This run uses the IHP SG13G2 PDK with a modified .lib file. The gates' delay, capacitance and power values were changed, so the results differ from those of the original IHP SG13G2. The other PDK files (.lef, .gds, wire RC) are unchanged.

**config.mk**
```make
export PLATFORM = ihp-sg13g2
export DESIGN_NAME = reorder_fifo_flat
export DESIGN_NICKNAME = d
export VERILOG_FILES = /design/src/rtl/reorder_fifo_if.sv /design/src/rtl/reorder_fifo.sv /design/src/flat_wrapper.sv
export SDC_FILE = /design/constraint.sdc
export NUM_CORES = 1
export LEC_CHECK = 0
export BUFFER_PORTS_ARGS = -buffer_cell sg13g2_buf_4
export CAP_MARGIN = 15
export CORE_ASPECT_RATIO = 0.9
export CORE_UTILIZATION = 55
export DETAILED_ROUTE_END_ITERATION = 8
export LIB_FILES = /design/modified/sg13g2_stdcell_typ_1p20V_25C.lib
export PLACE_DENSITY = 0.85
export SLEW_MARGIN = 20
export SYNTH_ARGS = -nofsm -noshare
export SYNTH_HDL_FRONTEND = slang
export SYNTH_SLANG_ARGS = --single-unit
```
**constraint.sdc**
```tcl
create_clock -name clk_i -period 2.28 [get_ports clk_i]
set_clock_uncertainty 0.2 [all_clocks]
set_input_delay 0.114 -clock clk_i [delete_from_list [all_inputs] [get_ports clk_i]]
set_output_delay 0.114 -clock clk_i [all_outputs]
set_load 0.005 [all_outputs]
```
**src/rtl/reorder_fifo_if.sv**
```systemverilog
// Handshake bundle for reorder_fifo: allocation, out-of-order write-back and in-order retire.
// The master side is the producer/consumer and the slave side is the buffer.
interface reorder_fifo_if #(
    parameter int unsigned DATA_W = 4,
    parameter int unsigned DEPTH  = 16
);
    localparam int unsigned ID_W = $clog2(DEPTH);

    logic              alloc_i;
    logic [ID_W-1:0]   alloc_id_o;
    logic              full_o;
    logic              wb_i;
    logic [ID_W-1:0]   wb_id_i;
    logic [DATA_W-1:0] wb_data_i;
    logic              pop_i;
    logic [DATA_W-1:0] data_o;
    logic              valid_o;
    logic              empty_o;
    logic [ID_W:0]     count_o;

    modport master (
        output alloc_i, wb_i, wb_id_i, wb_data_i, pop_i,
        input  alloc_id_o, full_o, data_o, valid_o, empty_o, count_o
    );

    modport slave (
        input  alloc_i, wb_i, wb_id_i, wb_data_i, pop_i,
        output alloc_id_o, full_o, data_o, valid_o, empty_o, count_o
    );
endinterface

```
**src/rtl/reorder_fifo.sv**
```systemverilog
// Reorder buffer: entries are allocated in program order, completed out of order by ID,
// and retired from the head only once completed.
module reorder_fifo #(
    parameter int unsigned DATA_W = 4,
    parameter int unsigned DEPTH  = 16
) (
    input logic           clk_i,
    input logic           reset_i,
    reorder_fifo_if.slave bus
);
    localparam int unsigned ID_W = $clog2(DEPTH);
    localparam logic [ID_W:0] PTR_ONE = {{ID_W{1'b0}}, 1'b1};

    logic [ID_W:0]     head, head_next;
    logic [ID_W:0]     tail, tail_next;
    logic [ID_W:0]     count, count_next;
    logic [DEPTH-1:0]  done, done_next;
    logic [DATA_W-1:0] payload [DEPTH];

    logic [ID_W-1:0] head_idx;
    logic [ID_W-1:0] tail_idx;
    logic [ID_W-1:0] wb_offset;
    logic            empty;
    logic            full;
    logic            valid;
    logic            alloc_ok;
    logic            pop_ok;
    logic            wb_allocated;
    logic            wb_ok;

    assign head_idx = head[ID_W-1:0];
    assign tail_idx = tail[ID_W-1:0];

    assign empty = (head == tail);
    assign full  = (head_idx == tail_idx) && (head[ID_W] != tail[ID_W]);
    assign valid = !empty && done[head_idx];

    assign alloc_ok = bus.alloc_i && !full;
    assign pop_ok   = bus.pop_i && valid;

    // An ID is live when its distance from the head is below the occupancy.
    assign wb_offset    = bus.wb_id_i - head_idx;
    assign wb_allocated = ({1'b0, wb_offset} < count);
    assign wb_ok        = bus.wb_i && wb_allocated && !done[bus.wb_id_i];

    // The three done-bit updates never collide: alloc targets a free slot, a popped head
    // is already done so write-back cannot target it.
    always_comb begin
        head_next  = head;
        tail_next  = tail;
        count_next = count;
        done_next  = done;
        if (alloc_ok) begin
            done_next[tail_idx] = 1'b0;
            tail_next           = tail + PTR_ONE;
        end
        if (wb_ok) begin
            done_next[bus.wb_id_i] = 1'b1;
        end
        if (pop_ok) begin
            done_next[head_idx] = 1'b0;
            head_next           = head + PTR_ONE;
        end
        unique case ({alloc_ok, pop_ok})
            2'b10:   count_next = count + PTR_ONE;
            2'b01:   count_next = count - PTR_ONE;
            default: count_next = count;
        endcase
    end

    always_ff @(posedge clk_i) begin
        if (reset_i) begin
            head  <= '0;
            tail  <= '0;
            count <= '0;
            done  <= '0;
        end else begin
            head  <= head_next;
            tail  <= tail_next;
            count <= count_next;
            done  <= done_next;
        end
    end

    // Payload storage carries no reset; the done bits alone qualify it.
    always_ff @(posedge clk_i) begin
        if (!reset_i && wb_ok) begin
            payload[bus.wb_id_i] <= bus.wb_data_i;
        end
    end

    assign bus.alloc_id_o = tail_idx;
    assign bus.full_o     = full;
    assign bus.empty_o    = empty;
    assign bus.valid_o    = valid;
    assign bus.data_o     = payload[head_idx];
    assign bus.count_o    = count;
endmodule

```
**src/flat_wrapper.sv**
```systemverilog
// flat-port wrapper written by rule: the top's interface ports become plain ports
module reorder_fifo_flat 
#(
    parameter int unsigned DATA_W = 4,
    parameter int unsigned DEPTH  = 16
)
  (clk_i, reset_i, bus_alloc_i, bus_wb_i, bus_wb_id_i, bus_wb_data_i, bus_pop_i, bus_alloc_id_o, bus_full_o, bus_data_o, bus_valid_o, bus_empty_o, bus_count_o);
  reorder_fifo_if #(.DATA_W(DATA_W), .DEPTH(DEPTH)) bus_i ();
  input logic clk_i;
  input logic reset_i;
  input wire logic [$bits(bus_i.alloc_i)-1:0] bus_alloc_i;
  input wire logic [$bits(bus_i.wb_i)-1:0] bus_wb_i;
  input wire logic [$bits(bus_i.wb_id_i)-1:0] bus_wb_id_i;
  input wire logic [$bits(bus_i.wb_data_i)-1:0] bus_wb_data_i;
  input wire logic [$bits(bus_i.pop_i)-1:0] bus_pop_i;
  output wire logic [$bits(bus_i.alloc_id_o)-1:0] bus_alloc_id_o;
  output wire logic [$bits(bus_i.full_o)-1:0] bus_full_o;
  output wire logic [$bits(bus_i.data_o)-1:0] bus_data_o;
  output wire logic [$bits(bus_i.valid_o)-1:0] bus_valid_o;
  output wire logic [$bits(bus_i.empty_o)-1:0] bus_empty_o;
  output wire logic [$bits(bus_i.count_o)-1:0] bus_count_o;
  assign bus_i.alloc_i = bus_alloc_i;
  assign bus_i.wb_i = bus_wb_i;
  assign bus_i.wb_id_i = bus_wb_id_i;
  assign bus_i.wb_data_i = bus_wb_data_i;
  assign bus_i.pop_i = bus_pop_i;
  assign bus_alloc_id_o = bus_i.alloc_id_o;
  assign bus_full_o = bus_i.full_o;
  assign bus_data_o = bus_i.data_o;
  assign bus_valid_o = bus_i.valid_o;
  assign bus_empty_o = bus_i.empty_o;
  assign bus_count_o = bus_i.count_o;
  reorder_fifo #(.DATA_W(DATA_W), .DEPTH(DEPTH)) u_core (.clk_i(clk_i), .reset_i(reset_i), .bus(bus_i));
endmodule
```
**ihp-sg13g2_excerpts/config.mk**
```make
# Excerpt of ihp-sg13g2/config.mk
# The design's config.mk overrides what is set with ?=.
export DONT_USE_CELLS += \
sg13g2_lgcp_1 \
sg13g2_sighold \
sg13g2_slgcp_1 \
sg13g2_dfrbp_2
export CORE_MARGIN ?= 17.5
export PLACE_DENSITY ?= 0.65
export MIN_ROUTING_LAYER    ?= Metal2
export MAX_ROUTING_LAYER    ?= Metal5
```
**ihp-sg13g2_excerpts/tech.lef**
```lef
# Excerpt of ihp-sg13g2/lef/sg13g2_tech.lef
LAYER Metal1
  TYPE ROUTING ;
  DIRECTION HORIZONTAL ;
  PITCH 0.42 ;
  WIDTH 0.16 ;
END Metal1
LAYER Metal2
  TYPE ROUTING ;
  DIRECTION VERTICAL ;
  PITCH 0.48 ;
  WIDTH 0.20 ;
END Metal2
LAYER Metal3
  TYPE ROUTING ;
  DIRECTION HORIZONTAL ;
  PITCH 0.42 ;
  WIDTH 0.20 ;
END Metal3
LAYER Metal4
  TYPE ROUTING ;
  DIRECTION VERTICAL ;
  PITCH 0.48 ;
  WIDTH 0.20 ;
END Metal4
LAYER Metal5
  TYPE ROUTING ;
  DIRECTION HORIZONTAL ;
  PITCH 0.42 ;
  WIDTH 0.20 ;
END Metal5
# Excerpt of ihp-sg13g2/lef/sg13g2_stdcell.lef
SITE CoreSite
  CLASS CORE ;
  SIZE 0.48 BY 3.78 ;
END CoreSite
```
**ihp-sg13g2_excerpts/setRC.tcl**
```tcl
# Excerpt of ihp-sg13g2/setRC.tcl
# Resistance in kohm and capacitance in pF, per um of wire. Final timing uses extracted values instead.
set_layer_rc -layer Metal2 -resistance 2.53519E-03 -capacitance 1.69121E-04
set_layer_rc -layer Metal3 -resistance 1.54329E-03 -capacitance 1.82832E-04
set_layer_rc -layer Metal4 -resistance 6.31424E-04 -capacitance 1.66454E-04
set_layer_rc -layer Metal5 -resistance 6.84051E-04 -capacitance 8.57431E-05
set_wire_rc -signal -resistance 2.07259E-03 -capacitance 1.73072E-04
set_wire_rc -clock -resistance 2.48603E-03 -capacitance 1.44812E-04
```
**ihp-sg13g2_excerpts/modified/cells.lib**
```liberty
/* Modified .lib (not the original IHP SG13G2 values) */
/* An excerpt, not the whole library; the values are the modified ones that the flow read. Cells:
   for some kinds of gate, the type with the most instances after synthesis of the first run. It
   also covers part of the worst setup path after layout of the first run. Delay tables are given
   for some arcs of that path, cut to the rows and columns near its slews and loads. Where several
   tables fit an arc's edges, the slowest sets its delay; tables that set no delay on this path are
   left out. Further tables are examples, with their first few index points only. Everything else is
   left out. */
/* /design/modified/sg13g2_stdcell_typ_1p20V_25C.lib (modified) */
library (sg13g2_stdcell_typ_1p20V_25C) {
  delay_model : table_lookup;
  capacitive_load_unit (1,pf);
  leakage_power_unit : "1pW";
  time_unit : "1ns";
  voltage_unit : "1V";
  nom_voltage : 1.2;
  power_lut_template (POWER_7x7ds1) {
    variable_1 : input_transition_time;
    variable_2 : total_output_net_capacitance;
  }
  lu_table_template (TIMING_DELAY_7x7ds1) {
    variable_1 : input_net_transition;
    variable_2 : total_output_net_capacitance;
  }
  power_lut_template (passive_POWER_7x1ds1) {
    variable_1 : input_transition_time;
  }
  cell (sg13g2_a21oi_2) {
    area : 14.5152;
    pin (Y) {
      direction : "output";
      function : "!((A1*A2)+B1)";
      timing () {
        related_pin : "B1";
        timing_sense : negative_unate;
        timing_type : combinational;
        when : "(A1 * !A2)";
        cell_rise (TIMING_DELAY_7x7ds1) {
          index_1 ("0.0186, 0.0966");
          index_2 ("0.001, 0.0468");
          values ( \
            "0.048641, 0.21441", \
            "0.0799257, 0.257045" \
          );
        }
      }
    }
    pin (A1) {
      direction : "input";
      capacitance : 0.00517361;
      rise_capacitance : 0.00512472;
      fall_capacitance : 0.00522248;
    }
    pin (A2) {
      direction : "input";
      capacitance : 0.00541145;
      rise_capacitance : 0.00549251;
      fall_capacitance : 0.00533039;
    }
    pin (B1) {
      direction : "input";
      capacitance : 0.0050197;
      rise_capacitance : 0.00514567;
      fall_capacitance : 0.00489372;
    }
  }
  cell (sg13g2_a221oi_1) {
    area : 14.5152;
    cell_leakage_power : 148.385;
    pin (Y) {
      direction : "output";
      function : "!((A1*A2)+(B1*B2)+C1)";
      internal_power () {
        related_pin : "C1";
        rise_power (POWER_7x7ds1) {
          index_1 ("0.0186, 0.0966, 0.174");
          index_2 ("0.001, 0.0234, 0.039");
          values ( \
            "0.0034526, 0.00374208, 0.00374305", \
            "0.00331986, 0.00352068, 0.00355272", \
            "0.00344456, 0.00352527, 0.00349759" \
          );
        }
      }
    }
    pin (A1) {
      direction : "input";
      capacitance : 0.00264023;
      rise_capacitance : 0.00261771;
      fall_capacitance : 0.00266275;
    }
    pin (A2) {
      direction : "input";
      capacitance : 0.0026722;
      rise_capacitance : 0.00271518;
      fall_capacitance : 0.00262923;
    }
    pin (B1) {
      direction : "input";
      capacitance : 0.00260283;
      rise_capacitance : 0.00259543;
      fall_capacitance : 0.00261024;
    }
    pin (B2) {
      direction : "input";
      capacitance : 0.00268833;
      rise_capacitance : 0.00274587;
      fall_capacitance : 0.00263079;
    }
    pin (C1) {
      direction : "input";
      capacitance : 0.00254175;
      rise_capacitance : 0.0026107;
      fall_capacitance : 0.0024728;
    }
  }
  cell (sg13g2_and4_1) {
    area : 14.5152;
    cell_leakage_power : 100.26;
    pin (X) {
      direction : "output";
      function : "(A*B*C*D)";
      timing () {
        related_pin : "A";
        timing_sense : positive_unate;
        timing_type : combinational;
        cell_rise (TIMING_DELAY_7x7ds1) {
          index_1 ("0.0186, 0.0966, 0.174");
          index_2 ("0.001, 0.0234");
          values ( \
            "0.182053, 0.31464", \
            "0.230176, 0.363861", \
            "0.26948, 0.404632" \
          );
        }
      }
    }
    pin (A) {
      direction : "input";
      capacitance : 0.00220389;
      rise_capacitance : 0.00219145;
      fall_capacitance : 0.00221632;
    }
    pin (B) {
      direction : "input";
      capacitance : 0.00232108;
      rise_capacitance : 0.00235314;
      fall_capacitance : 0.00228902;
    }
    pin (C) {
      direction : "input";
      capacitance : 0.00231681;
      rise_capacitance : 0.00235752;
      fall_capacitance : 0.00227609;
    }
    pin (D) {
      direction : "input";
      capacitance : 0.00232421;
      rise_capacitance : 0.0023737;
      fall_capacitance : 0.00227471;
    }
  }
  cell (sg13g2_buf_1) {
    area : 7.2576;
    cell_leakage_power : 116.936;
    pin (X) {
      direction : "output";
      function : "A";
    }
    pin (A) {
      direction : "input";
      capacitance : 0.00217285;
      rise_capacitance : 0.00220102;
      fall_capacitance : 0.00214469;
    }
  }
  cell (sg13g2_buf_8) {
    area : 23.5872;
    pin (X) {
      direction : "output";
      function : "A";
      timing () {
        related_pin : "A";
        timing_sense : positive_unate;
        timing_type : combinational;
        cell_rise (TIMING_DELAY_7x7ds1) {
          index_1 ("0.0966, 0.174, 0.3294");
          index_2 ("0.001, 0.1872");
          values ( \
            "0.149886, 0.268312", \
            "0.189242, 0.31081", \
            "0.24615, 0.374859" \
          );
        }
      }
    }
    pin (A) {
      direction : "input";
      capacitance : 0.00822315;
      rise_capacitance : 0.0083605;
      fall_capacitance : 0.00808581;
    }
  }
  cell (sg13g2_dfrbpq_1) {
    area : 48.9888;
    cell_leakage_power : 454.359;
    pin (Q) {
      direction : "output";
      function : "IQ";
      timing () {
        related_pin : "CLK";
        timing_sense : non_unate;
        timing_type : rising_edge;
        cell_fall (TIMING_DELAY_7x7ds1) {
          index_1 ("0.0186, 0.0966");
          index_2 ("0.001, 0.0234");
          values ( \
            "0.192856, 0.261398", \
            "0.239868, 0.308566" \
          );
        }
      }
    }
    pin (CLK) {
      direction : "input";
      capacitance : 0.00274198;
      rise_capacitance : 0.00293966;
      fall_capacitance : 0.00251136;
      internal_power () {
        rise_power (passive_POWER_7x1ds1) {
          index_1 ("0.0186, 0.0966");
          values ( \
            "0.0123724, 0.0119398" \
          );
        }
      }
    }
    pin (D) {
      direction : "input";
      capacitance : 0.00140542;
      rise_capacitance : 0.00139543;
      fall_capacitance : 0.00141542;
    }
    pin (RESET_B) {
      direction : "input";
      capacitance : 0.00503579;
      rise_capacitance : 0.00504562;
      fall_capacitance : 0.0050276;
    }
    ff (IQ,IQN) {
      clear : "RESET_B'";
      clocked_on : "CLK";
      next_state : "D";
    }
  }
  cell (sg13g2_inv_1) {
    area : 5.4432;
    cell_leakage_power : 50.4026;
    pin (Y) {
      direction : "output";
      function : "!(A)";
      timing () {
        related_pin : "A";
        timing_sense : negative_unate;
        timing_type : combinational;
        cell_rise (TIMING_DELAY_7x7ds1) {
          index_1 ("0.0186, 0.0966");
          index_2 ("0.001, 0.0234, 0.039");
          values ( \
            "0.0203591, 0.0840479, 0.126856", \
            "0.0394351, 0.126105, 0.170619" \
          );
        }
      }
    }
    pin (A) {
      direction : "input";
      capacitance : 0.0031542;
      rise_capacitance : 0.00321112;
      fall_capacitance : 0.00309728;
    }
  }
  cell (sg13g2_mux2_1) {
    area : 18.144;
    cell_leakage_power : 266.046;
    pin (X) {
      direction : "output";
      function : "(!S*A0)+(S*A1)";
      timing () {
        related_pin : "S";
        timing_sense : negative_unate;
        timing_type : combinational;
        when : "(A0 * !A1)";
        cell_rise (TIMING_DELAY_7x7ds1) {
          index_1 ("0.174, 0.3294, 0.6408, 1.263");
          index_2 ("0.001, 0.0234");
          values ( \
            "0.262838, 0.370284", \
            "0.3084, 0.415946", \
            "0.371405, 0.479319", \
            "0.45163, 0.560354" \
          );
        }
      }
      internal_power () {
        related_pin : "S";
        rise_power (POWER_7x7ds1) {
          index_1 ("0.0186, 0.0966");
          index_2 ("0.001, 0.0234");
          values ( \
            "0.00853216, 0.00888993", \
            "0.0084463, 0.00878593" \
          );
        }
      }
    }
    pin (A0) {
      direction : "input";
      capacitance : 0.00289177;
      rise_capacitance : 0.00293593;
      fall_capacitance : 0.0028476;
    }
    pin (A1) {
      direction : "input";
      capacitance : 0.00299999;
      rise_capacitance : 0.00304398;
      fall_capacitance : 0.00295601;
    }
    pin (S) {
      direction : "input";
      capacitance : 0.00525232;
      rise_capacitance : 0.00530045;
      fall_capacitance : 0.00520419;
    }
  }
  cell (sg13g2_nand3_1) {
    area : 9.072;
    cell_leakage_power : 63.6449;
    pin (Y) {
      direction : "output";
      function : "!(A*B*C)";
    }
    pin (A) {
      direction : "input";
      capacitance : 0.0025054;
      rise_capacitance : 0.00253669;
      fall_capacitance : 0.00247411;
    }
    pin (B) {
      direction : "input";
      capacitance : 0.00261826;
      rise_capacitance : 0.00270997;
      fall_capacitance : 0.00252654;
    }
    pin (C) {
      direction : "input";
      capacitance : 0.00259188;
      rise_capacitance : 0.00269722;
      fall_capacitance : 0.00248654;
    }
  }
  cell (sg13g2_nand3b_1) {
    area : 12.7008;
    pin (Y) {
      direction : "output";
      function : "!(!A_N*B*C)";
      timing () {
        related_pin : "A_N";
        timing_sense : positive_unate;
        timing_type : combinational;
        cell_fall (TIMING_DELAY_7x7ds1) {
          index_1 ("0.0186, 0.0966");
          index_2 ("0.001, 0.0234");
          values ( \
            "0.0875703, 0.246166", \
            "0.123865, 0.282483" \
          );
        }
      }
    }
    pin (A_N) {
      direction : "input";
      capacitance : 0.00193363;
      rise_capacitance : 0.00195969;
      fall_capacitance : 0.00190755;
    }
    pin (B) {
      direction : "input";
      capacitance : 0.00258659;
      rise_capacitance : 0.00267855;
      fall_capacitance : 0.00249462;
    }
    pin (C) {
      direction : "input";
      capacitance : 0.00260116;
      rise_capacitance : 0.0027067;
      fall_capacitance : 0.00249562;
    }
  }
  cell (sg13g2_nand4_1) {
    area : 10.8864;
    pin (Y) {
      direction : "output";
      function : "!(A*B*C*D)";
      timing () {
        related_pin : "C";
        timing_sense : negative_unate;
        timing_type : combinational;
        cell_fall (TIMING_DELAY_7x7ds1) {
          index_1 ("0.0186, 0.0966");
          index_2 ("0.0234, 0.039");
          values ( \
            "0.295681, 0.436564", \
            "0.330167, 0.47153" \
          );
        }
      }
    }
    pin (A) {
      direction : "input";
      capacitance : 0.0024978;
      rise_capacitance : 0.00252515;
      fall_capacitance : 0.00247043;
    }
    pin (B) {
      direction : "input";
      capacitance : 0.002619;
      rise_capacitance : 0.00270307;
      fall_capacitance : 0.00253491;
    }
    pin (C) {
      direction : "input";
      capacitance : 0.00263529;
      rise_capacitance : 0.00273043;
      fall_capacitance : 0.00254016;
    }
    pin (D) {
      direction : "input";
      capacitance : 0.00260943;
      rise_capacitance : 0.0027155;
      fall_capacitance : 0.00250336;
    }
  }
  cell (sg13g2_nor2_1) {
    area : 7.2576;
    cell_leakage_power : 85.4112;
    pin (Y) {
      direction : "output";
      function : "!(A+B)";
      timing () {
        related_pin : "A";
        timing_sense : negative_unate;
        timing_type : combinational;
        cell_rise (TIMING_DELAY_7x7ds1) {
          index_1 ("0.0186, 0.0966");
          index_2 ("0.001, 0.0234, 0.039");
          values ( \
            "0.0373336, 0.153896, 0.233799", \
            "0.0583934, 0.181596, 0.261768" \
          );
        }
      }
    }
    pin (A) {
      direction : "input";
      capacitance : 0.00310149;
      rise_capacitance : 0.00307242;
      fall_capacitance : 0.00313056;
    }
    pin (B) {
      direction : "input";
      capacitance : 0.00297744;
      rise_capacitance : 0.00305263;
      fall_capacitance : 0.00290225;
    }
  }
  cell (sg13g2_o21ai_1) {
    area : 9.072;
    cell_leakage_power : 93.7136;
    pin (Y) {
      direction : "output";
      function : "!((A1+A2)*B1)";
      timing () {
        related_pin : "A1";
        timing_sense : negative_unate;
        timing_type : combinational;
        cell_rise (TIMING_DELAY_7x7ds1) {
          index_1 ("0.0186, 0.0966");
          index_2 ("0.001, 0.0234");
          values ( \
            "0.0688467, 0.230336", \
            "0.0982087, 0.263713" \
          );
        }
      }
    }
    pin (A1) {
      direction : "input";
      capacitance : 0.00330412;
      rise_capacitance : 0.0033949;
      fall_capacitance : 0.00321334;
    }
    pin (A2) {
      direction : "input";
      capacitance : 0.00327379;
      rise_capacitance : 0.00345699;
      fall_capacitance : 0.00309059;
    }
    pin (B1) {
      direction : "input";
      capacitance : 0.00314544;
      rise_capacitance : 0.00323363;
      fall_capacitance : 0.00305725;
    }
  }
  cell (sg13g2_or2_1) {
    area : 9.072;
    cell_leakage_power : 98.8097;
    pin (X) {
      direction : "output";
      function : "(A+B)";
      timing () {
        related_pin : "A";
        timing_sense : positive_unate;
        timing_type : combinational;
        cell_rise (TIMING_DELAY_7x7ds1) {
          index_1 ("0.0186, 0.0966, 0.174");
          index_2 ("0.001, 0.0234");
          values ( \
            "0.0918777, 0.199416", \
            "0.152455, 0.260846", \
            "0.19152, 0.301328" \
          );
        }
      }
    }
    pin (A) {
      direction : "input";
      capacitance : 0.00195031;
      rise_capacitance : 0.00194285;
      fall_capacitance : 0.00195777;
    }
    pin (B) {
      direction : "input";
      capacitance : 0.00181472;
      rise_capacitance : 0.00185568;
      fall_capacitance : 0.00177376;
    }
  }
  cell (sg13g2_tiehi) {
    area : 7.2576;
    cell_leakage_power : 34.8397;
    pin (L_HI) {
      direction : "output";
      function : "1";
    }
  }
  cell (sg13g2_xnor2_1) {
    area : 14.5152;
    cell_leakage_power : 140.232;
    pin (Y) {
      direction : "output";
      function : "!(A^B)";
      timing () {
        related_pin : "A";
        timing_sense : non_unate;
        timing_type : combinational;
        cell_rise (TIMING_DELAY_7x7ds1) {
          index_1 ("0.0186, 0.0966, 0.174");
          index_2 ("0.001, 0.0234");
          values ( \
            "0.0484125, 0.165909", \
            "0.0729246, 0.194539", \
            "0.088152, 0.219267" \
          );
        }
      }
    }
    pin (A) {
      direction : "input";
      capacitance : 0.00556557;
      rise_capacitance : 0.00559843;
      fall_capacitance : 0.00553271;
    }
    pin (B) {
      direction : "input";
      capacitance : 0.00503743;
      rise_capacitance : 0.00505851;
      fall_capacitance : 0.00501634;
    }
  }
}
```
The following results are with the modified .lib, not the original.
# The excerpt's cells in the synthesized netlist of the first run
# lib_cell n area_um2
set synth_cell_usage {}
lappend synth_cell_usage {dfrbpq_1 99 4849.9}
lappend synth_cell_usage {mux2_1 65 1179.4}
lappend synth_cell_usage {buf_1 27 196.0}
lappend synth_cell_usage {o21ai_1 22 199.6}
lappend synth_cell_usage {nor2_1 22 159.7}
lappend synth_cell_usage {nand3_1 21 190.5}
lappend synth_cell_usage {a221oi_1 19 275.8}
lappend synth_cell_usage {xnor2_1 15 217.7}
lappend synth_cell_usage {buf_8 10 235.9}
lappend synth_cell_usage {inv_1 9 49.0}
lappend synth_cell_usage {nand4_1 8 87.1}
lappend synth_cell_usage {and4_1 5 72.6}
lappend synth_cell_usage {or2_1 4 36.3}
lappend synth_cell_usage {nand3b_1 2 25.4}
lappend synth_cell_usage {a21oi_2 1 14.5}
lappend synth_cell_usage {tiehi 1 7.3}
lappend synth_cell_usage {{other types (21)} 113 2057.4}
lappend synth_cell_usage {total 443 9853.9}

# Worst setup path after layout of the first run, arc by arc
# With extracted wires. A load is pins plus wire; the timer also models wire resistance, so a delay can differ from the table's value at that load.
dict set report layout_launch {
  kind {register to register}
  launch_clk_at_ns 0.4952
}
# lib_cell pins edges input_wire_delay_ns input_slew_ns output_load_pF arc_delay_ns
set layout_path_arcs {}
lappend layout_path_arcs {dfrbpq_1 CLK->Q rise->fall 0.0000 0.0556 0.0135 0.2533}
lappend layout_path_arcs {mux4_1 A3->X fall->fall 0.0003 0.0621 0.0086 0.3347}
lappend layout_path_arcs {mux4_1 A3->X fall->fall 0.0001 0.0848 0.0074 0.3418}
lappend layout_path_arcs {nand3b_1 A_N->Y fall->fall 0.0001 0.0776 0.0061 0.1508}
lappend layout_path_arcs {a21oi_2 B1->Y fall->rise 0.0000 0.0920 0.0274 0.1795}
lappend layout_path_arcs {buf_8 A->X rise->rise 0.0004 0.1715 0.0329 0.2086}
lappend layout_path_arcs {nand4_1 C->Y rise->fall 0.0005 0.0573 0.0290 0.3635}
lappend layout_path_arcs {mux2_1 S->X fall->rise 0.0004 0.4038 0.0076 0.3551}
dict set report layout_capture {
  t_arrival_ns 2.6846
  required_time_ns 2.4212
  path_slack_ns -0.2634
}

The following results are with the modified .lib, not the original.
==> reports/summary.txt, run 1 <==
run status = finished with violations
violated checks = max-fanout violations, negative setup slack
Crit Path Category = reg2reg
Least-Margin Pin Slew = 0.406 ns
setup TNS = -15.40 ns
Port Buffer Count = 28
RSZ-0062 raised after global routing = true
Tot Pwr = 0.00475 W
fin area = 12,400 um2
TritonRoute pass-1 iters = 4
f_max = 393 MHz
CP cell instances = mux4_1 -> mux4_1 -> nand3b_1 -> a21oi_2 -> buf_8 -> nand4_1 -> mux2_1
CTS tree = built
placed instance area = 11,000 um2
worst skew pair latency = 0.51 ns
hold endpoint = u_core.payload[4][2]$_DFFE_PP_
cell family with most CP delay = multiplexers
dominant synthesized flop cell = dfrbpq_1
Setup crit start kind = flip-flop
Final nets = 643
clock transition at the registers of the reported paths = 0.06 ns
H-tree levels = 4
final setup vio count = 92
pre-CTS setup slack = -0.383 ns
leading cell types by count after synthesis = dfrbpq_1 (99), mux2_1 (65), mux4_1 (29)
critical path's slowest cell = nand4_1
Post-Route WL = 20,900 um
die width = 176 um
period utilization = 112%
cell mode on critical path = mux4_1
Setup crit end kind = flip-flop
Worst Path Required = 2.42 ns
cell accounting for the most synthesized area = dfrbpq_1
max_cap viols = 0
DR iter-0 viols = 390
final hold viol count = 0
Slew Limit Headroom = 83.8%
critical register-to-register path endpoint = u_core.payload[15][2]$_DFFE_PP_
max incr delay on CP = 0.36 ns
Final ANT Viol Nets = 0
starting density of the core = 56.2%
DRC violations left = 0
post-synthesis register bit count = 99
top sig layer = Metal5
Hold Crit Start = bus_wb_data_i[2]
# clock sinks = 99
initial antenna violation count = 0
R2R Setup Slk = -0.26 ns
worst r2r path cells = 7
post-layout min period = 2.54 ns
layout cell share with drive strength beyond 1 = 17.1%
grt ovf = 0
min-delay worst type = in2reg
largest net degree at the start of global routing = 17
gpl congestion = 0.466
Die ar. = 28,500 um2
top cells by area, synth = dfrbpq_1 (49%), mux2_1 (12%), mux4_1 (11%)
PnR worst setup slack = -0.263 ns
Synth Cell Area = 9850 um2
Post-DP HPWL = 13,500 um
Ports = 29
GR Util All Layers = 9.70%
Worst Hold Depth = 3
post-route Metal2 wirelength = 10,900 um
pwr dens = 384 nW/um2
first-pass GRT wire length = 30,800 um
Core Area = 17,500 um2
Yosys warnings = 1
most frequent cell after synthesis = dfrbpq_1
Seq/Total Area, Yosys = 49.2%
vias in the first global route = 4,302
Vias per Instance = 6.65
filler instances = 640
Root Buffer = buf_8
CTS buffer count = 17
Levels on crit path = 7
# Taps = 0
area grow syn2layout = 25.5%
via count = 4,276
Slew Limit Fails = 0
Max VDD drop = 4120 uV
diodes inserted = 0
FF-to-FF Start = u_core.done[11]$_SDFF_PP0_
crit path max fanout = 8
cell count after synthesis = 443
CP Buf/Inv Count = 1
Unique masters post-synth = 37
max-fanout violation count = 1
row count = 33
worst path arrival time = 2.68 ns
WL Metal4 = 1990 um
synthesized area per cell = 22.2 um2
Clock Path Buffers = 2
Synth top area share = 49.2%
wire length on Metal3 = 8050 um
Avg WL per Cell = 32.6 um
Pleak = 326 nW
Die H = 162 um
[worst max-delay path by stage]
stage | endpoint | from
floorplan | u_core.payload[6][0]$_DFFE_PP_ | u_core.head[0]$_SDFFE_PP0P_
global placement | u_core.payload[12][2]$_DFFE_PP_ | bus_wb_id_i[1]
detailed placement | u_core.payload[15][2]$_DFFE_PP_ | bus_wb_id_i[1]
CTS | u_core.payload[15][2]$_DFFE_PP_ | u_core.head[1]$_SDFFE_PP0P_
global route | u_core.payload[15][2]$_DFFE_PP_ | u_core.done[1]$_SDFF_PP0_
finish | u_core.payload[15][2]$_DFFE_PP_ | u_core.done[11]$_SDFF_PP0_
[report_power, final]
part / switching (W) / internal, W
sequential: 0.0000156 / 0.00267
clock: 0.000546 / 0.00132
combinational: 0.000108 / 0.0000919
[flip-flops by register name (all words and copies together), names as in the netlist, named ones only]
signal,count
u_core.payload,64
u_core.done,16
u_core.bus.count_o,5
u_core.head,5
u_core.tail,5
[through the flow]
| step | utilization [%] | hold WS [ns] | cells |
|---|---|---|---|
| global route | 70.5 | 0.0407 | 643 |
| detailed placement | 62.8 | 0.155 | 592 |
| finish | 70.5 | 0.0192 | 643 |
| CTS | 69.1 | 0.00606 | 633 |
| global placement | 62.8 | 0.152 | 592 |
| floorplan | - | 0.134 | 541 |
[placed cells by master (no fill, tap or decap), drive strengths merged, types with 3 or more instances in the layout]
master and n:
a21oi 7, a221oi 19, a22oi 3, and2 4, and3 6, and4 5, buf 146, dfrbpq 99
dlygate4sd3 6, inv 24, mux2 65, mux4 29, nand2 11, nand2b 4, nand3 21, nand4 8
nor2 22, nor2b 8, nor3 3, o21ai 22, or2 4, tiehi 99, xnor2 15, xor2 7
[worst min-delay path, cell delays in order]
cell and delay (ns):
buf_4 0.09, buf_1 0.23, mux2_1 0.25
[routing by layer]
metal,vias up,global-route usage (%)
Metal5,-,0
Metal4,2,1.98
Metal3,274,13.4
Metal2,2000,25.1
Metal1,2000,-
[cell type report]
class	count	area [um2]	area share (%)
Clock buffer	19	764	6.18
Clock inverter	13	70.8	0.572
Inverter	11	63.5	0.514
Multi-Input combinational cell	269	4210	34.1
Sequential cell	99	4860	39.3
Tie cell	99	719	5.81
Timing Repair Buffer	133	1680	13.6
[cell families after synthesis]
| group | count (synthesis) | synth area share, % |
|---|---|---|
| buffers and inverters | 74 | 8.65 |
| AND/OR/NAND/NOR | 101 | 9.65 |
| multiplexers | 94 | 23.2 |
| other | 1 | 0.0737 |
| flip-flops | 99 | 49.2 |
| XOR/XNOR | 22 | 3.24 |
| AO/OA/AOI/OAI | 52 | 5.98 |
[what timing repair did]
action                                  4_1_cts  5_1_grt
gates resized for setup                      24       24
endpoints found under the setup margin       87      103
pin swaps                                    10       18
setup buffers                                 6       11
hold buffers                                  6        0
endpoints found under the hold margin        44        0
Note: power is estimated with default switching activity, not from simulation.
==> run 2, diff against run 1 <==
- GPL_TIMING_DRIVEN: unset -> 0
The following results are with the modified .lib, not the original.
==> reports/summary.txt, run 2 (synthesis results as in run 1) <==
run status = finished with violations
violated checks = max-fanout violations, negative setup slack
R2R Setup Slk = -0.49 ns
combinational power share = 4.4%
Ports = 29
vias in the first global route = 4,368
Setup crit end kind = flip-flop
part of the power in the clock network = 39.2%
Final ANT Viol Nets = 0
Root Buffer = buf_8
Core Area = 17,500 um2
post-layout min period = 2.77 ns
CTS buffer count = 17
clock transition at the registers of the reported paths = 0.06 ns
initial antenna violation count = 0
Worst Path Required = 2.42 ns
die width = 176 um
WL Metal4 = 1570 um
GR Util All Layers = 10.2%
Post-Route WL = 21,100 um
TritonRoute pass-1 iters = 5
max incr delay on CP = 0.38 ns
area grow syn2layout = 26.5%
Top reg by flops = u_core.payload
gpl congestion = 0.458
biggest regs = u_core.payload (64), u_core.done (16)
Port Buffer Count = 19
Die ar. = 28,500 um2
first-pass GRT wire length = 32,600 um
Int Power = 0.00409 W
diodes inserted = 0
final setup vio count = 94
H-tree levels = 4
Avg WL per Cell = 33.2 um
Clock Path Buffers = 2
most common cell after layout, fill and taps aside = tiehi
worst skew pair latency = 0.50 ns
DR iter-0 viols = 412
max_cap viols = 0
most frequent cells in the layout = tiehi (99), dfrbpq_1 (83), mux2_1 (65), buf_1 (57), mux4_1 (29)
layout cell share with drive strength beyond 1 = 18.4%
Least-Margin Pin Slew = 0.410 ns
area of the multi-input gates = 4190 um2
grt ovf = 0
starting density of the core = 56.2%
register area = 4880 um2
# clock sinks = 99
CTS tree = built
pre-CTS setup slack = -1.43 ns
DRC violations left = 0
largest net degree at the start of global routing = 17
pwr dens = 382 nW/um2
Vias per Instance = 6.76
Slew Limit Headroom = 83.6%
Post-DP HPWL = 13,100 um
RSZ-0062 raised after global routing = true
Crit Path Category = reg2reg
Max VDD drop = 4430 uV
Tot Pwr = 0.00476 W
CP cell instances = mux4_1 -> mux4_1 -> nand3b_1 -> a21oi_2 -> buf_8 -> buf_16 -> nand4_1 -> buf_8 -> mux2_1
wire length on Metal3 = 8610 um
row count = 33
switching share of power = 14.1%
PnR worst setup slack = -0.488 ns
worst path arrival time = 2.91 ns
Setup crit start kind = flip-flop
# Taps = 0
Die H = 162 um
max-fanout violation count = 1
crit path max fanout = 8
placed instance area = 11,000 um2
final core occ = 71.1%
via count = 4,298
period utilization = 121%
Final nets = 636
Slew Limit Fails = 0
min-delay worst type = in2reg
final hold viol count = 0
fin area = 12,500 um2
max FFs per register = 64
post-route Metal2 wirelength = 10,900 um
Pleak = 326 nW
sequential share of power = 56.4%
filler instances = 639
critical path's slowest cell = mux4_1
f_max = 361 MHz
net switching power figure = 0.000671 W
run 2: critical path, delay by kind of cell, from the launching register on:
| family | cells | cell delay, ns |
|---|---|---|
| flops | 1 | 0.26 |
| buf+inv | 3 | 0.61 |
| compound gates | 1 | 0.22 |
| mux | 3 | 0.93 |
| simple gates | 2 | 0.38 |
run 2: cell type report:
type,count,share of cell area [%]
sequential,99,39.1
multi-input combinational,269,33.6
timing repair buffer,87,10.0
clock buffer,19,6.13
tie,99,5.76
buffer,39,4.28
clock inverter,13,0.568
inverter,11,0.509
run 2: power groups by stage:
stage	clock network (W)	logic, W	registers, W
global placement	0	0.000154	0.00272
CTS	0.00186	0.000192	0.00268
detailed placement	0	0.000168	0.00273
global route	0.00195	0.000225	0.00268
floorplan	0	0.000117	0.00272
finish	0.00186	0.000209	0.00268
run 2: worst paths after layout:
kind                                           start                            endpoint  cells after the start
setup / recovery          u_core.done[10]$_SDFF_PP0_      u_core.payload[7][1]$_DFFE_PP_                      9
hold / removal                        bus_wb_id_i[2]      u_core.payload[1][3]$_DFFE_PP_                      4
setup reg to reg          u_core.done[10]$_SDFF_PP0_      u_core.payload[7][1]$_DFFE_PP_                      9
hold reg to reg   u_core.bus.count_o[1]$_SDFFE_PP0P_  u_core.bus.count_o[1]$_SDFFE_PP0P_                      2
run 2: per-layer routing:
| layer | vias to the layer above | track usage [%] | share of wire [%] |
|---|---|---|---|
| Metal1 | 1982 | - | - |
| Metal4 | 6 | 0.719 | 7.4 |
| Metal5 | - | 0 | 0.30 |
| Metal2 | 2056 | 27.3 | 52 |
| Metal3 | 254 | 14.5 | 41 |
run 2: what timing repair did:
item                                    CTS  global route
setup buffers                            34             7
endpoints found under the setup margin  106           101
hold buffers                             10             0
pin swaps                                14            10
gates resized for setup                  68            12
endpoints found under the hold margin    45             0
run 2: stage by stage:
stage | hold WS, ns | cells | TNS, ns
finish | 0.104 | 636 | -30.41
global route | 0.108 | 636 | -38.56
CTS | 0.0448 | 636 | -24.54
detailed placement | 0.111 | 581 | -96.03
global placement | 0.161 | 560 | -16.75
floorplan | 0.134 | 541 | -0.871
==> run 3, diff against run 2 <==
- CORE_UTILIZATION: 55 -> 56
- CTS_BUF_LIST: unset -> sg13g2_buf_8
- PLACE_DENSITY: 0.85 -> 0.86
The following results are with the modified .lib, not the original.
==> reports/summary.txt, run 3 (synthesis results as in run 1) <==
# Taps = 0
run status = finished with violations
CTS tree = built
most frequent cells in the layout = tiehi (99), dfrbpq_1 (82), buf_1 (66), mux2_1 (65), buf_8 (46)
Setup crit end kind = flip-flop
Die ar. = 28,100 um2
PnR worst setup slack = -0.575 ns
period utilization = 125%
setup TNS = -39.23 ns
via count = 4,566
# clock sinks = 99
Die H = 161 um
crit path max fanout = 8
pwr dens = 325 nW/um2
final core occ = 73.8%
starting density of the core = 58.5%
H-tree levels = 4
Vias per Instance = 7.01
Worst Path Required = 2.32 ns
Pleak = 300 nW
final hold viol count = 0
max FFs per register = 64
Clock Path Buffers = 2
area of the multi-input gates = 4220 um2
Post-Route WL = 22,900 um
Final nets = 651
Max VDD drop = 4810 uV
critical register-to-register path endpoint = u_core.payload[7][0]$_DFFE_PP_
CTS buffer count = 17
layout cell share with drive strength beyond 1 = 20.6%
Avg WL per Cell = 35.2 um
violated checks = max-fanout violations, negative setup slack
placed instance area = 11,000 um2
Core Area = 16,800 um2
Ports = 29
Setup crit start kind = flip-flop
f_max = 350 MHz
vias in the first global route = 4,325
first-pass GRT wire length = 32,000 um
FF-to-FF Start = u_core.done[3]$_SDFF_PP0_
post-layout min period = 2.86 ns
min-delay worst type = in2reg
Placed Cells = 580
final non-filler cell total = 651
biggest regs = u_core.payload (64), u_core.done (16)
final setup vio count = 96
Final ANT Viol Nets = 0
R2R Setup Slk = -0.58 ns
diodes inserted = 0
largest net degree at the start of global routing = 17
fin area = 12,400 um2
initial antenna violation count = 0
gpl congestion = 0.453
GR Util All Layers = 10.1%
Crit Path Category = reg2reg
Worst Setup SP = u_core.done[3]$_SDFF_PP0_
Root Buffer = buf_8
DRC violations left = 0
grt ovf = 0
die width = 175 um
Top reg by flops = u_core.payload
Port Buffer Count = 19
RSZ-0062 raised after global routing = true
most common cell after layout, fill and taps aside = tiehi
filler instances = 582
max-fanout violation count = 1
clock transition at the registers of the reported paths = 0.06 ns
Slew Limit Headroom = 84.5%
DR iter-0 viols = 644
Slew Limit Fails = 0
TritonRoute pass-1 iters = 5
area grow syn2layout = 26.1%
max_cap viols = 0
worst r2r path cells = 9
Least-Margin Pin Slew = 0.390 ns
pre-CTS setup slack = -1.33 ns
register area = 4880 um2
worst setup path endpoint = u_core.payload[7][0]$_DFFE_PP_
worst path arrival time = 2.90 ns
row count = 32
Post-DP HPWL = 13,700 um
worst skew pair latency = 0.40 ns
-- run 3: cell types whose count changed in the layout (fill, tap and decap cells not counted), moves of 3 or more --
| cell | previous run | this run |
|---|---|---|
| buf_1 | 57 | 66 |
| nor2_1 | 22 | 19 |
| buf_16 | 22 | 9 |
| buf_8 | 24 | 46 |
| dlygate4sd3_1 | 10 | 5 |
| nor2_2 | 0 | 3 |
-- run 3: repair_timing --
action | 4_1_cts | 5_1_grt
setup buffers | 36 | 25
pin swaps | 15 | 19
endpoints found under the setup margin | 104 | 100
gates cloned | 0 | 0
resized for setup | 67 | 34
hold buffers | 5 | 0
hold endpoints to repair | 18 | 0
-- run 3: worst max-delay path, stage by stage (launching register included) --
cell      delay [ns]
dfrbpq_1        0.28
mux4_1          0.36
mux4_1          0.37
nand3b_1        0.18
a21oi_2         0.24
buf_8           0.23
buf_16          0.13
nand4_1         0.21
buf_2           0.26
mux2_1          0.24
-- run 3: where the power goes --
group | internal (W) | total [W] | switching [W]
registers | 0.00266 | 0.00268 | 0.0000163
clock network | 0.000676 | 0.00115 | 0.000471
logic | 0.0000991 | 0.000212 | 0.000113
-- run 3: layout make-up --
type                    count  area share (%)
plain buffers              40            4.59
clock buffers              17            3.23
clock inverters            15           0.657
inverters                  11           0.511
multi-input cells         269            34.0
flip-flops and latches     99            39.3
tie cells                  99            5.78
repair buffers            101            12.0
-- run 3: layer usage --
layer,GRT usage [%],wire length [um],up-vias
Metal4,0.419,2340,29
Metal3,14.4,8930,378
Metal1,-,-,2005
Metal5,0,186,-
Metal2,27.3,11500,2154
-- run 3: worst min path at each step --
stage	start	slack, ns	endpoint	cells after the start
2_1_floorplan	u_core.bus.count_o[1]$_SDFFE_PP0P_	0.13	bus_count_o[1]	0
3_3_place_gp	u_core.tail[4]$_SDFFE_PP0P_	0.16	u_core.tail[4]$_SDFFE_PP0P_	2
3_5_place_dp	reset_i	0.12	u_core.done[9]$_SDFF_PP0_	2
4_1_cts	bus_alloc_i	0.007	u_core.tail[0]$_SDFFE_PP0P_	5
5_1_grt	bus_wb_data_i[2]	0.03	u_core.payload[15][2]$_DFFE_PP_	2
6_report	bus_wb_data_i[2]	0.03	u_core.payload[8][2]$_DFFE_PP_	2
-- run 3: metrics by stage --
stage | hold slack [ns] | power, W
after floorplan | 0.134 | 0.00284
after global placement | 0.161 | 0.00288
after detailed placement | 0.121 | 0.00289
after CTS | 0.00732 | 0.00400
after global routing | 0.0267 | 0.00413
final | 0.0313 | 0.00404
